File: src/rtl/alu_pkg.sv
// Shared ALU encodings: operation select and sequencer FSM states.
// Latency: n/a (types and constants only).
// Backpressure: n/a.
package alu_pkg;

    localparam logic OP_ADD = 1'b0;
    localparam logic OP_SUB = 1'b1;

    typedef enum logic [1:0] {
        ST_IDLE = 2'd0,
        ST_RUN  = 2'd1,
        ST_DONE = 2'd2
    } state_t;

endpackage

File: src/rtl/addsub_slice.sv
// Combinational ripple of full-adder / full-subtractor cells over one operand slice.
// Latency: purely combinational.
// Backpressure: none; result follows inputs.
module addsub_slice
    import alu_pkg::*;
#(
    parameter int BITS_PER_CYCLE = 1
) (
    input  logic [BITS_PER_CYCLE-1:0] a_s,
    input  logic [BITS_PER_CYCLE-1:0] b_s,
    input  logic                      cin,
    input  logic                      op,
    output logic [BITS_PER_CYCLE-1:0] r_s,
    output logic                      cout
);

    logic [BITS_PER_CYCLE:0] chain;

    assign chain[0] = cin;

    for (genvar i = 0; i < BITS_PER_CYCLE; i++) begin : g_cell
        logic p;
        assign p      = a_s[i] ^ b_s[i];
        assign r_s[i] = p ^ chain[i];
        // chain carries the carry for add and the borrow for subtract
        assign chain[i+1] = (op == OP_SUB)
                          ? ((~a_s[i] & b_s[i]) | (~p & chain[i]))
                          : ((a_s[i] & b_s[i])  | (p & chain[i]));
    end

    assign cout = chain[BITS_PER_CYCLE];

endmodule

File: src/rtl/serial_addsub.sv
// Multi-cycle adder/subtractor, BITS_PER_CYCLE bits per clock LSB first; SERIAL_ADDSUB_OVF_EN adds signed overflow.
// Latency: start accepted in cycle 0 -> busy cycles 1..N -> done pulse cycle N+1 (N = WIDTH/BITS_PER_CYCLE).
// Backpressure: start is only honoured in IDLE; requests during RUN/DONE are dropped, not queued.
module serial_addsub
    import alu_pkg::*;
#(
    parameter int WIDTH          = 8,
    parameter int BITS_PER_CYCLE = 1
) (
    input  logic             clk,
    input  logic             rst,
    input  logic             start,
    input  logic             op,
    input  logic [WIDTH-1:0] a,
    input  logic [WIDTH-1:0] b,
    output logic             busy,
    output logic             done,
    output logic [WIDTH-1:0] result,
    output logic             cout,
    output logic             overflow
);

    localparam int N  = WIDTH / BITS_PER_CYCLE;
    localparam int CW = (N > 1) ? $clog2(N) : 1;
    localparam logic [CW-1:0] LAST = CW'(N - 1);

    state_t state, next_state;

    logic [CW-1:0]             cnt;
    logic [WIDTH-1:0]          a_sh;
    logic [WIDTH-1:0]          b_sh;
    logic                      op_q;
    logic                      carry;
    logic [BITS_PER_CYCLE-1:0] r_s;
    logic                      c_s;
    logic                      last_slice;
    logic                      accept;

    assign last_slice = (cnt == LAST);
    assign accept     = (state == ST_IDLE) && start;

    always_ff @(posedge clk) begin
        if (rst) begin
            state <= ST_IDLE;
        end else begin
            state <= next_state;
        end
    end

    always_comb begin
        next_state = state;
        busy       = 1'b0;
        done       = 1'b0;
        case (state)
            ST_IDLE: begin
                if (start) begin
                    next_state = ST_RUN;
                end
            end
            ST_RUN: begin
                busy = 1'b1;
                if (last_slice) begin
                    next_state = ST_DONE;
                end
            end
            ST_DONE: begin
                done       = 1'b1;
                next_state = ST_IDLE;
            end
            default: begin
                next_state = ST_IDLE;
            end
        endcase
    end

    addsub_slice #(
        .BITS_PER_CYCLE (BITS_PER_CYCLE)
    ) u_slice (
        .a_s  (a_sh[BITS_PER_CYCLE-1:0]),
        .b_s  (b_sh[BITS_PER_CYCLE-1:0]),
        .cin  (carry),
        .op   (op_q),
        .r_s  (r_s),
        .cout (c_s)
    );

    // Operands shift down so the current slice always sits at bit 0;
    // result fills from the top so the first slice lands at the LSB after N shifts.
    always_ff @(posedge clk) begin
        if (rst) begin
            cnt    <= '0;
            a_sh   <= '0;
            b_sh   <= '0;
            op_q   <= OP_ADD;
            carry  <= 1'b0;
            result <= '0;
        end else if (accept) begin
            cnt   <= '0;
            a_sh  <= a;
            b_sh  <= b;
            op_q  <= op;
            carry <= 1'b0;
        end else if (state == ST_RUN) begin
            result <= WIDTH'({r_s, result} >> BITS_PER_CYCLE);
            a_sh   <= a_sh >> BITS_PER_CYCLE;
            b_sh   <= b_sh >> BITS_PER_CYCLE;
            carry  <= c_s;
            cnt    <= last_slice ? '0 : cnt + 1'b1;
        end
    end

    assign cout = carry;

`ifdef SERIAL_ADDSUB_OVF_EN
    logic a_msb;
    logic b_msb;
    logic ovf_q;
    logic ovf_calc;

    // Final slice's top bit is the result MSB, so the flag is ready alongside done.
    always_comb begin
        ovf_calc = 1'b0;
        if (op_q == OP_SUB) begin
            ovf_calc = (a_msb != b_msb) && (r_s[BITS_PER_CYCLE-1] != a_msb);
        end else begin
            ovf_calc = (a_msb == b_msb) && (r_s[BITS_PER_CYCLE-1] != a_msb);
        end
    end

    always_ff @(posedge clk) begin
        if (rst) begin
            a_msb <= 1'b0;
            b_msb <= 1'b0;
            ovf_q <= 1'b0;
        end else if (accept) begin
            a_msb <= a[WIDTH-1];
            b_msb <= b[WIDTH-1];
        end else if ((state == ST_RUN) && last_slice) begin
            ovf_q <= ovf_calc;
        end
    end

    assign overflow = ovf_q;
`else
    assign overflow = 1'b0;
`endif

endmodule
File: config.mk
export PLATFORM = asap7
export DESIGN_NAME = serial_addsub
export DESIGN_NICKNAME = d
export VERILOG_FILES = /design/src/rtl/alu_pkg.sv /design/src/rtl/addsub_slice.sv /design/src/rtl/serial_addsub.sv
export SDC_FILE = /design/constraint.sdc
export NUM_CORES = 1
export LEC_CHECK = 0
export BUFFER_PORTS_ARGS = -buffer_cell BUFx2_ASAP7_75t_R
export CAP_MARGIN = 30
export CORE_AREA = 1 1 7.7 7.9
export CORNER = TC
export CTS_CLUSTER_DIAMETER = 25
export DETAILED_ROUTE_END_ITERATION = 16
export DIE_AREA = 0 0 8.7 8.9
export MAX_ROUTING_LAYER = M5
export PLACE_DENSITY = 0.8
export SLEW_MARGIN = 25
export SYNTH_ARGS = -nofsm -noshare
export SYNTH_HDL_FRONTEND = slang
export SYNTH_SLANG_ARGS = --single-unit
File: constraint.sdc
# times in ps, capacitances in fF
create_clock -name clk -period 242 [get_ports clk]
set_clock_uncertainty 15 [all_clocks]
set_input_delay 36.3 -clock clk [delete_from_list [all_inputs] [get_ports clk]]
set_output_delay 36.3 -clock clk [all_outputs]
set_load 2 [all_outputs]
File: asap7_excerpts/config.mk
# Excerpt of asap7/config.mk
# The design's config.mk overrides what is set with ?=.
export DONT_USE_CELLS          = *x1p*_ASAP7* *xp*_ASAP7*
export DONT_USE_CELLS          += SDF* ICG*
export MIN_ROUTING_LAYER       ?= M2
export MIN_CLK_ROUTING_LAYER   ?= M4
export MAX_ROUTING_LAYER       ?= M7
File: asap7_excerpts/tech.lef
# Excerpt of asap7/lef/asap7_tech_1x_201209.lef
LAYER M1
  TYPE ROUTING ;
  DIRECTION VERTICAL ;
  PITCH 0.036 ;
  WIDTH 0.018 ;
END M1
LAYER M2
  TYPE ROUTING ;
  DIRECTION HORIZONTAL ;
  WIDTH 0.018 ;
  PITCH 0.045 0.036 ;
END M2
LAYER M3
  TYPE ROUTING ;
  DIRECTION VERTICAL ;
  PITCH 0.036 ;
  WIDTH 0.018 ;
END M3
LAYER M4
  TYPE ROUTING ;
  DIRECTION HORIZONTAL ;
  PITCH 0.048 ;
  WIDTH 0.024 ;
END M4
LAYER M5
  TYPE ROUTING ;
  DIRECTION VERTICAL ;
  PITCH 0.048 ;
  WIDTH 0.024 ;
END M5
LAYER M6
  TYPE ROUTING ;
  DIRECTION HORIZONTAL ;
  PITCH 0.064 ;
  WIDTH 0.032 ;
END M6
LAYER M7
  TYPE ROUTING ;
  DIRECTION VERTICAL ;
  PITCH 0.064 ;
  WIDTH 0.032 ;
  TYPE ROUTING ;
  DIRECTION VERTICAL ;
END M7
# Excerpt of asap7/lef/asap7sc7p5t_28_R_1x_220121a.lef
SITE asap7sc7p5t
  CLASS CORE ;
  SIZE 0.054 BY 0.270 ;
END asap7sc7p5t
File: asap7_excerpts/setRC.tcl
# Excerpt of asap7/setRC.tcl
# Resistance in kohm and capacitance in fF, per um of wire. Final timing uses extracted values instead.
set_layer_rc -layer M2 -resistance 4.62311E-02 -capacitance 1.84542E-01
set_layer_rc -layer M3 -resistance 3.63251E-02 -capacitance 1.53955E-01
set_layer_rc -layer M4 -resistance 2.03083E-02 -capacitance 1.89434E-01
set_layer_rc -layer M5 -resistance 1.93005E-02 -capacitance 1.71593E-01
set_layer_rc -layer M6 -resistance 1.18619E-02 -capacitance 1.76146E-01
set_layer_rc -layer M7 -resistance 1.25311E-02 -capacitance 1.47030E-01
set_wire_rc -signal -resistance 3.23151E-02 -capacitance 1.73323E-01
set_wire_rc -clock -resistance 5.13971E-02 -capacitance 1.44549E-01
File: asap7_excerpts/cells.lib
/* An excerpt, not the whole library; the values are those that the flow read. It holds, for a
   selection of cell families, the type with the most instances after synthesis of the first run. It
   also covers part of the worst setup path after synthesis of the first run. Some of that path's
   arcs have their delay table, with only the index points near the path's slews and loads. Units
   and nominal conditions, the same in each file, are given once. Other cells, attributes and tables
   are omitted. */
/* asap7/lib/NLDM/asap7sc7p5t_AO_RVT_TT_nldm_211120.lib.gz */
library (asap7sc7p5t_AO_RVT_TT_nldm_211120) {
  delay_model : table_lookup;
  capacitive_load_unit (1,ff);
  leakage_power_unit : "1pW";
  time_unit : "1ps";
  voltage_unit : "1V";
  nom_temperature : 25;
  nom_voltage : 0.7;
  operating_conditions (PVT_0P7V_25C) {
    process : 1;
    temperature : 25;
    voltage : 0.7;
  }
  cell (AOI211x1_ASAP7_75t_R) {
    area : 0.17496;
    leakage_power () {
      value : 89.8689;
    }
    pin (Y) {
      direction : output;
      function : "(!A1 * !B * !C) + (!A2 * !B * !C)";
      max_capacitance : 46.08;
    }
    pin (A1) {
      direction : input;
      capacitance : 0.821352;
    }
    pin (A2) {
      direction : input;
      capacitance : 0.905058;
    }
    pin (B) {
      direction : input;
      capacitance : 0.880672;
    }
    pin (C) {
      direction : input;
      capacitance : 0.96419;
    }
  }
}
/* asap7/lib/NLDM/asap7sc7p5t_INVBUF_RVT_TT_nldm_220122.lib.gz */
library (asap7sc7p5t_INVBUF_RVT_TT_nldm_211120) {
  lu_table_template (delay_template_7x7_x1) {
    variable_1 : input_net_transition;
    variable_2 : total_output_net_capacitance;
  }
  cell (INVx2_ASAP7_75t_R) {
    area : 0.05832;
    pin (Y) {
      direction : output;
      function : "!A";
      max_capacitance : 92.16;
      timing () {
        related_pin : "A";
        timing_sense : negative_unate;
        timing_type : combinational;
        cell_fall (delay_template_7x7_x1) {
          index_1 ("20, 40, 80");
          index_2 ("2.88, 5.76");
          values ( \
            "12.9774, 18.1067", \
            "17.2747, 24.2315", \
            "22.9061, 32.6405" \
          );
        }
      }
    }
    pin (A) {
      direction : input;
      capacitance : 1.19281;
    }
  }
}
/* asap7/lib/NLDM/asap7sc7p5t_OA_RVT_TT_nldm_211120.lib.gz */
library (asap7sc7p5t_OA_RVT_TT_nldm_211120) {
  lu_table_template (delay_template_7x7_x1) {
    variable_1 : input_net_transition;
    variable_2 : total_output_net_capacitance;
  }
  cell (OA211x2_ASAP7_75t_R) {
    area : 0.11664;
    leakage_power () {
      value : 158.446;
    }
    pin (Y) {
      direction : output;
      function : "(A1 * B * C) + (A2 * B * C)";
      max_capacitance : 92.16;
      timing () {
        related_pin : "A2";
        timing_sense : positive_unate;
        timing_type : combinational;
        cell_rise (delay_template_7x7_x1) {
          index_1 ("10, 20, 40");
          index_2 ("1.44, 2.88");
          values ( \
            "26.9436, 31.0814", \
            "29.9906, 34.1595", \
            "35.6082, 39.7212" \
          );
        }
      }
    }
    pin (A1) {
      direction : input;
      capacitance : 0.488092;
    }
    pin (A2) {
      direction : input;
      capacitance : 0.516908;
    }
    pin (B) {
      direction : input;
      capacitance : 0.393812;
    }
    pin (C) {
      direction : input;
      capacitance : 0.404454;
    }
  }
}
/* asap7/lib/NLDM/asap7sc7p5t_SEQ_RVT_TT_nldm_220123.lib */
library (asap7sc7p5t_SEQ_RVT_TT_nldm_220123) {
  lu_table_template (delay_template_7x7) {
    variable_1 : input_net_transition;
    variable_2 : total_output_net_capacitance;
  }
  cell (DFFHQNx1_ASAP7_75t_R) {
    area : 0.2916;
    leakage_power () {
      value : 229.737;
    }
    pin (QN) {
      direction : output;
      function : "IQN";
      max_capacitance : 46.08;
      timing () {
        related_pin : "CLK";
        timing_sense : non_unate;
        timing_type : rising_edge;
        cell_rise (delay_template_7x7) {
          index_1 ("5, 10, 20");
          index_2 ("2.88, 5.76, 11.52");
          values ( \
            "59.6949, 73.0025, 96.6372", \
            "61.4278, 74.7336, 98.3684", \
            "64.6866, 77.9935, 101.628" \
          );
        }
      }
    }
    pin (CLK) {
      direction : input;
      capacitance : 0.474736;
    }
    pin (D) {
      direction : input;
      capacitance : 0.558822;
    }
    ff (IQN,IQNN) {
      clocked_on : "CLK";
      next_state : "!D";
    }
  }
}
/* asap7/lib/NLDM/asap7sc7p5t_SIMPLE_RVT_TT_nldm_211120.lib.gz */
library (asap7sc7p5t_SIMPLE_RVT_TT_nldm_211120) {
  lu_table_template (delay_template_7x7_x1) {
    variable_1 : input_net_transition;
    variable_2 : total_output_net_capacitance;
  }
  cell (NAND2x1_ASAP7_75t_R) {
    area : 0.08748;
    leakage_power () {
      value : 91.2355;
    }
    pin (Y) {
      direction : output;
      function : "(!A) + (!B)";
      max_capacitance : 46.08;
      timing () {
        related_pin : "B";
        timing_sense : negative_unate;
        timing_type : combinational;
        cell_rise (delay_template_7x7_x1) {
          index_1 ("20, 40");
          index_2 ("5.76, 11.52");
          values ( \
            "34.1504, 57.0868", \
            "41.8162, 64.6018" \
          );
        }
      }
    }
    pin (A) {
      direction : input;
      capacitance : 0.990183;
    }
    pin (B) {
      direction : input;
      capacitance : 0.990331;
    }
  }
}
== Word-level counts from Yosys, hierarchy flattened ==
Index checks and enable logic that the tools add are counted.

* Bits in registers: 31
* Bits in latches: 0
* Bits in writable memories: 0
* Memory bits (read-only): 0
* Input port bits: 20
* Output and inout bits: 12
* Word-level logic and storage cells: 41
* Memories: 0

* Add/sub/neg operators: 1
* $mul: 0
* Div/mod/pow operators: 0
* $lt $le $gt $ge: 0
* Equal/unequal tests: 5
* Shift-type cells: 0
* Multiplexer cells: 11
* Bitwise logic cells: 11
* Reduce and logical (&&, ||, !) cells: 6

{| class="wikitable"
|+ Operators with widths
! operator !! count
|-
| $mux 8 || 4
|-
| $and 1x1->1 || 4
|-
| $mux 2 || 2
|-
| $ne 2x2->1 const B || 2
|-
| $pmux 2 s2 || 1
|-
| $reduce_and 2->1 || 2
|-
| $add 3x1->3 const B || 1
|-
| $eq 3x3->1 const B || 1
|-
| $mux 1 || 3
|-
| $mux 3 || 1
|-
| $not 1->1 || 3
|-
| $eq 2x1->1 const B || 1
|-
| $eq 2x2->1 const B || 1
|-
| $logic_not 2->1 || 1
|-
| $or 1x1->1 || 2
|-
| $reduce_bool 2->1 || 1
|-
| $reduce_or 2->1 || 1
|-
| $xor 1x1->1 || 2
|-
| $logic_and 1x1->1 || 1
|}

== Longest topological paths before layout ==
Gate-level depths: netlist of the first run.

* Depth in word-level cells: 5
* Depth in mapped cells: 7
* Gate-level depth less buffers: 5

== Modules after synthesis ==
Synthesis of the first run repeated with hierarchy kept, for this count alone.

* Cells, all modules: 151
* Area, all modules: 21.272 um^2

{| class="wikitable"
|+ Modules (own cells, without submodules)
! module !! times used !! cells an instance !! area an instance (um^2)
|-
| serial_addsub || 1 || 147 || 20.616
|-
| addsub_slice || 1 || 4 || 0.656
|}

== Worst setup path after synthesis of the first run ==
No wires, ideal clock.

* Path type: reg2reg
* Start point: register state[0]
* End point: register carry, in the netlist cout
* Setup time: 20.1 ps
* Data arrival time: 201.9 ps
* Data required time: 206.9 ps
* Setup slack: 5.0 ps
* Cell stages (with the launch flop): 6
* Clock period less this slack: 237.0 ps
* Cells stage by stage: DFFHQNx1 > INVx2 > NAND2x1 > INVx2 > AOI21x1 > OA211x2

* Cells in the longest elaborated chain, start to end: 3
* Elaborated cells on any way between the ends: 4

{| class="wikitable"
|+ Ends and longest elaborated chain
! item !! RTL line !! text
|-
| start, declared || serial_addsub.sv:27 || <nowiki>state_t state, next_state;</nowiki>
|-
| start signal, assigned || serial_addsub.sv:46 || <nowiki>state <= next_state;</nowiki>
|-
| $logic_not 2->1 || serial_addsub.sv:40 || <nowiki>assign accept = (state == ST_IDLE) && start;</nowiki>
|-
| $logic_and 1x1->1 || serial_addsub.sv:40 ||
|-
| $reduce_or 2->1 (no line) || - ||
|-
| end signal, assigned || serial_addsub.sv:107 || <nowiki>carry <= c_s;</nowiki>
|-
| end, declared || serial_addsub.sv:33 || <nowiki>logic carry;</nowiki>
|}

Several ways; a longest one is shown, not always the timed one.
A chain may end at the register's enable or synchronous reset.

== Worst setup path after layout of the first run ==
* Start point: register state[0]
* End point: register b_sh[1]

* Cells in the longest elaborated chain, start to end: 3
* Elaborated cells on any way between the ends: 5

{| class="wikitable"
|+ Ends and longest elaborated chain
! item !! RTL line !! text
|-
| $logic_not 2->1 || serial_addsub.sv:40 ||
|-
| $logic_and 1x1->1 || serial_addsub.sv:40 ||
|-
| $mux 8 / $reduce_bool 2->1 (equally long branches) || - ||
|-
| end signal, assigned || serial_addsub.sv:106 || <nowiki>b_sh <= b_sh >> BITS_PER_CYCLE;</nowiki>
|-
| end, declared || serial_addsub.sv:31 || <nowiki>logic [WIDTH-1:0] b_sh;</nowiki>
|}

Several ways; a longest one is shown, not always the timed one.

== Cells and area after synthesis of the first run, for the excerpt's cell types ==
{| class="wikitable"
|+ Instances and area
! cell type !! count !! area of all instances (um^2)
|-
| DFFHQNx1 || 31 || 9.040
|-
| OA211x2 || 22 || 2.566
|-
| NAND2x1 || 16 || 1.400
|-
| AOI211x1 || 14 || 2.449
|-
| INVx2 || 2 || 0.117
|-
| types not in the excerpt (18) || 63 || 5.715
|-
| all cells || 148 || 21.287
|}

== Slew, load and delay along the worst setup path after synthesis of the first run ==
No wires, ideal clock.

* Path type: reg2reg
* Launch clock arrival: 0.0 ps

{| class="wikitable"
|+ Arcs
! cell type !! timing arc !! edge in and out !! input transition (ps) !! fanout !! output load (fF) !! cell delay (ps) !! arrival at the output (ps)
|-
| DFFHQNx1 || CLK->QN || rise->rise || 0.0 || 6 || 4.30 || 64.5 || 64.5
|-
| INVx2 || A->Y || rise->fall || 48.8 || 8 || 5.49 || 25.4 || 89.9
|-
| NAND2x1 || B->Y || fall->rise || 28.7 || 10 || 6.81 || 41.7 || 131.5
|-
| INVx2 || A->Y || rise->fall || 66.3 || 6 || 5.13 || 27.8 || 159.4
|-
| AOI21x1 || A2->Y || fall->rise || 31.5 || 1 || 0.52 || 15.1 || 174.5
|-
| OA211x2 || A2->Y || rise->rise || 20.1 || 1 || 0.56 || 27.5 || 201.9
|}

* Data arrival time: 201.9 ps
* Data required time: 206.9 ps
* Setup slack: 5.0 ps

==> flow_summary.toml, run 1 <==
[cts]
cts_buffers = 5
insertion_delay_ps = 50
clockRootBuffer = "BUFx2"
path_clk_slew_ps = 29
htree_levels = 2
cts_tree = "built"
clock_sinks = 31
clockBufferDepth = 2

[detailed_routing]
vias_per_cell = 6.02
drt-initial-drc-count = 20
vias = 1444
wl_m2_um = 149
wl_um = 358
firstDrtPassIters = 3
wire_per_inst_um = 1.49
m3RoutedLength_um = 175
dr_wl_m4_um = 23
drc = 0
routed.top_layer = "M5"
antenna_left = 0

[floorplan]
num_io_pins = 32
die_h_um = 8.90
dieArea_um2 = 77.4
core_um2 = 44.8
initial_core_util = 0.475
die_x_um = 8.70
row_count = 25

[timing]
layout_setup_ws_ps = -4.41
rsz0062_at_grt = "yes"
final.min_clock_period_ps = 246
hold_viol = 0
worst_pin_slew_ps = 78.7
setup_viol = 10
period_share = 1.02
hold_ws_ps = 5.53
slew_headroom = 0.754
max_freq_mhz = 4060
slew_viol_final = 0

[setup_path]
rr_endpoint = "b_sh[1]"
rr_worst_depth = 5
path_class = "reg2reg"
r2r_start = "state[0]"
start_kind = "flip-flop"
crit_required_ps = 262
critPathCaptureType = "flip-flop"
critical_path_arrival_ps = 266
crit_path_max_fanout = 34
r2r_slack_ps = -4

[synth]
synthesis.area_um2 = 21.3
post-synth-top-count-cell = "DFFHQNx1"
synth_seq_cells = 31
syn_nets = 168
async_flop_share = 0
avgSynthCellArea_um2 = 0.144
yosys_most_used_dff = "DFFHQNx1"
yosys.area.top_type_share = 0.425
yosys.area.top_type = "DFFHQNx1"
ys_top_cells_by_area = "DFFHQNx1 42%, OA211x2 12%, AOI211x1 12%, NAND2x1 6.6%, AO21x1 2.9%"
seq_area_frac_synth = 0.425
synth_common_cells = "31 x DFFHQNx1, 22 x OA211x2, 16 x NAND2x1"
syn_inst = 148
yosys_warnings = 1
ys_types = 23

[min_path]
min_path_type = "in2reg"
hold_depth = 3
hold_end = "b_sh[7]"
hold_path.startpoint = "b[7]"

[placed_design]
place_area_um2 = 24.5
dp.cells = 225
port_buffers = 30
gp_congestion = 0.546
pre_cts_slack_ps = 10.8
dp_hpwl_um = 267

[layout]
instances_no_fill = 240
n_antenna_cell = 0
design_area_um2 = 26.2
area_delta_synth_final_pct = 22.9
final_nets = 210
drive_above_1_share = 0.484

[global_routing]
grt_use_total = 0.0816
grt_pass1_vias = 1460
grt_max_degree = 35
grt-ovfl-total = 0
grt_pass1_wl_um = 622

[power_and_ir_drop]
ir_drop_v = 0.00259
power_density_mw_per_mm2 = 13100
leakage_nw = 21.4

[run_status]
status = "finished with violations"
violations = "negative setup slack"

[job]
max_cap_violations = 0
## cells by family after synthesis
group | count (synthesis) | synth area share
AO/OA/AOI/OAI | 52 | 0.313
AND/OR/NAND/NOR | 33 | 0.141
flip-flops | 31 | 0.425
buffers and inverters | 27 | 0.0890
XOR/XNOR | 4 | 0.0301
other | 1 | 0.00205
## worst max path at each step
stage,start,to,slack (ps),cells after the start
6_report,state[0],b_sh[1],-4,5
5_1_grt,state[0],b_sh[0],-10,5
4_1_cts,state[0],done,-4,4
3_5_place_dp,state[1],b_sh[1],11,4
3_3_place_gp,state[1],a_sh[1],15,4
2_1_floorplan,state[0],cout,5,5
## layout by cell type, fill, tap and decap left out, types with 2 or more instances in the layout
master    Yosys  final
AO22x1        2      2
OR3x1         6      6
NOR2x1        2      2
OA211x2      22     22
BUFx2         6     35
AND2x2        6      5
BUFx6f        2      3
XOR2x2        3      3
AO21x1        7      7
DFFHQNx1     31     31
BUFx3         2     13
OAI21x1       3      3
AOI211x1     14     14
OA21x2        3      3
INVx1        14     14
AND3x1        2      2
NAND2x1      16     15
## stage by stage
stage	setup TNS, ps	total power [mW]	utilization
after floorplan	0	0.234	-
after global placement	0	0.246	0.547
after detailed placement	0	0.248	0.547
after CTS	-6.93	0.340	0.572
after global routing	-107	0.351	0.583
final	-29.6	0.341	0.583
## timing repair
action	4_1_cts	5_1_grt
endpoints found under the hold margin	5	0
resized for setup	3	4
hold buffers	1	0
setup endpoints to repair	1	17
pin swaps	8	9
setup buffers	3	4
## worst max-delay path, cell delays in order (launching register included)
cell and delay [ps]:
DFFHQNx1 63, BUFx3 25, AND3x4 53, NAND2x1 15, OA211x2 37, AOI211x1 15
## cell type report
cell class | instances | area, um2
clock buffer | 7 | 0.685
fill | 232 | 18.7
inverter | 16 | 0.744
multi-input combinational | 89 | 10.4
sequential | 31 | 9.04
tap | 50 | 1.46
tie | 1 | 0.0437
timing repair buffer | 46 | 3.76
## power breakdown
part	internal (mW)	leakage, nW	switching [mW]
registers	0.166	6.96	0.00688
logic	0.0389	13.7	0.0342
clock network	0.0458	0.784	0.0498
## per-layer routing
metal,vias up,global-route usage
M7,-,-
M6,0,-
M5,0,0.0198
M4,14,0.0254
M3,54,0.122
M2,780,0.137
M1,596,-
## state kept, by name (all words and copies together), names as in the netlist
signal  count
cout        1
cnt         3
result      8
a_sh        8
state       2
op_q        1
b_sh        8
Power figures use the tool's default switching activity.
==> run 2, diff against run 1 <==
==> constraint.sdc (replaced) <==
# times in ps, capacitances in fF
create_clock -name clk -period 242 [get_ports clk]
set_clock_uncertainty 15 [all_clocks]
set_input_delay 12.1 -clock clk [delete_from_list [all_inputs] [get_ports clk]]
set_output_delay 12.1 -clock clk [all_outputs]
set_load 2 [all_outputs]
==> run 2 against run 1 <==
The flow now finishes without violations. Sequential power barely moved. Final cell count rose by 9.6%. Routed wire length rose by 7.5%. First-iteration DRC count rose by 150%. Critical endpoint is now busy. Largest cell class unchanged. Largest power group unchanged.
==> flow_summary.toml, run 2 (synthesis results as in run 1) <==
[setup_path]
crit_path_max_fanout = 6
r2r_start = "state[0]"
path_class = "reg2out"
start_kind = "flip-flop"
critPathCaptureType = "output port"
rr_worst_depth = 6
critical_path_arrival_ps = 208
crit_required_ps = 215
r2r_slack_ps = 7
rr_endpoint = "a_sh[7]"

[power_and_ir_drop]
leakage_nw = 22.5
power.clock.fraction = 0.284
pwr-share-comb = 0.225
power_density_mw_per_mm2 = 12700
p_seq_frac = 0.491
p_sw_mw = 0.0954
internal_power_mw = 0.257
p_sw_frac = 0.271
ir_drop_v = 0.00250

[detailed_routing]
wl_um = 385
antenna_left = 0
wire_per_inst_um = 1.46
wl_m2_um = 152
vias_per_cell = 5.82
dr_wl_m4_um = 31
drc = 0
routed.top_layer = "M5"
drt-initial-drc-count = 49
vias = 1530
m3RoutedLength_um = 190
firstDrtPassIters = 3

[timing]
rsz0062_at_grt = "yes"
hold_viol = 0
setup_viol = 0
worst_pin_slew_ps = 73.0
slew_viol_final = 0
period_share = 0.973
slew_headroom = 0.772
max_freq_mhz = 4250
final.min_clock_period_ps = 235

[layout]
final_cell_mix = "58 x BUFx2, 31 x DFFHQNx1, 22 x OA211x2"
instances_no_fill = 263
design_area_um2 = 27.7
nFillCells = 222
n_antenna_cell = 0
drive_above_1_share = 0.540
area_delta_synth_final_pct = 30.2
layout_commonest_cell = "BUFx2"
top_regs = "a_sh x8, b_sh x8, result x8"
final_nets = 232

[cts]
clockRootBuffer = "BUFx2"
clockBufferDepth = 2
insertion_delay_ps = 51
htree_levels = 2
cts_buffers = 5
path_clk_slew_ps = 31
cts_tree = "built"
clock_sinks = 31

[floorplan]
initial_core_util = 0.475
num_io_pins = 32
row_count = 25
dieArea_um2 = 77.4
core_um2 = 44.8
die_h_um = 8.90
die_x_um = 8.70

[min_path]
hold_depth = 5
min_path_type = "in2reg"
hold_end = "b_sh[6]"
hold_path.startpoint = "b[6]"

[global_routing]
grt_pass1_vias = 1508
grt_use_total = 0.0811
grt-ovfl-total = 0
grt_pass1_wl_um = 620
grt_max_degree = 35

[placed_design]
port_buffers = 30
gp_congestion = 0.544
dp.cells = 224
dp_hpwl_um = 263
place_area_um2 = 24.4

[job]
max_cap_violations = 0

[run_status]
status = "complete, no violations"
run 2: cell types whose count changed in the layout (fill, tap and decap cells not counted), sizes merged:
cell,delta
BUF,+21
AND3,+1
INV,+1
run 2: what timing repair did:
item                                   4_1_cts  5_1_grt
resized for setup                            1        3
cloned                                       0        1
setup endpoints to repair                    1       16
hold buffers                                24        0
endpoints found under the hold margin       18        0
setup buffers                                3        3
pin swaps                                    0        2
run 2: final cells by class:
type,count,area [um2],area share
Tap cell,50,1.46,0.0526
Timing Repair Buffer,67,5.21,0.188
Inverter,16,0.744,0.0268
Clock inverter,1,0.0729,0.00263
Tie cell,1,0.0437,0.00158
Clock buffer,7,0.685,0.0247
Sequential cell,31,9.04,0.326
Multi-Input combinational cell,90,10.5,0.378
run 2: worst max-delay path, stage by stage (launching register included):
cell and delay, ps:
DFFHQNx1 73, INVx2 22, NAND2x2 24, INVx3 17
BUFx6f 21
run 2: worst max path at each step:
stage                        start  endpoint  slack (ps)  cells past startpoint
after global placement    state[1]   a_sh[0]          15                      4
after global routing      state[0]      busy          -3                      4
after floorplan           state[0]      cout           5                      5
after detailed placement  state[1]   b_sh[5]          12                      4
final                     state[0]      busy           7                      4
after CTS                 state[1]   b_sh[5]           2                      5
run 2: power by group through the flow:
stage	clock network [mW]	registers [mW]	logic, mW
floorplan	0	0.179	0.0559
global placement	0	0.179	0.0669
detailed placement	0	0.179	0.0681
CTS	0.102	0.173	0.0762
global route	0.107	0.174	0.0831
finish	0.100	0.173	0.0792
run 2: through the flow:
| step | hold WS [ps] | TNS [ps] | utilization | setup WS, ps | power [mW] |
|---|---|---|---|---|---|
| 5_1_grt | -0.0383 | -4.41 | 0.618 | -3.44 | 0.363 |
| 6_report | 4.25 | 0 | 0.618 | 6.57 | 0.352 |
| 2_1_floorplan | 21.2 | 0 | - | 4.95 | 0.234 |
| 4_1_cts | 2.50 | 0 | 0.608 | 2.12 | 0.351 |
| 3_3_place_gp | 39.4 | 0 | 0.545 | 15.2 | 0.246 |
| 3_5_place_dp | 39.2 | 0 | 0.545 | 12.0 | 0.247 |
run 2: layer usage:
metal / track usage / vias to the layer above
M1: - / 643
M2: 0.120 / 803
M3: 0.131 / 71
M4: 0.0307 / 13
M5: 0.0198 / 0
M6: - / 0
M7: - / -
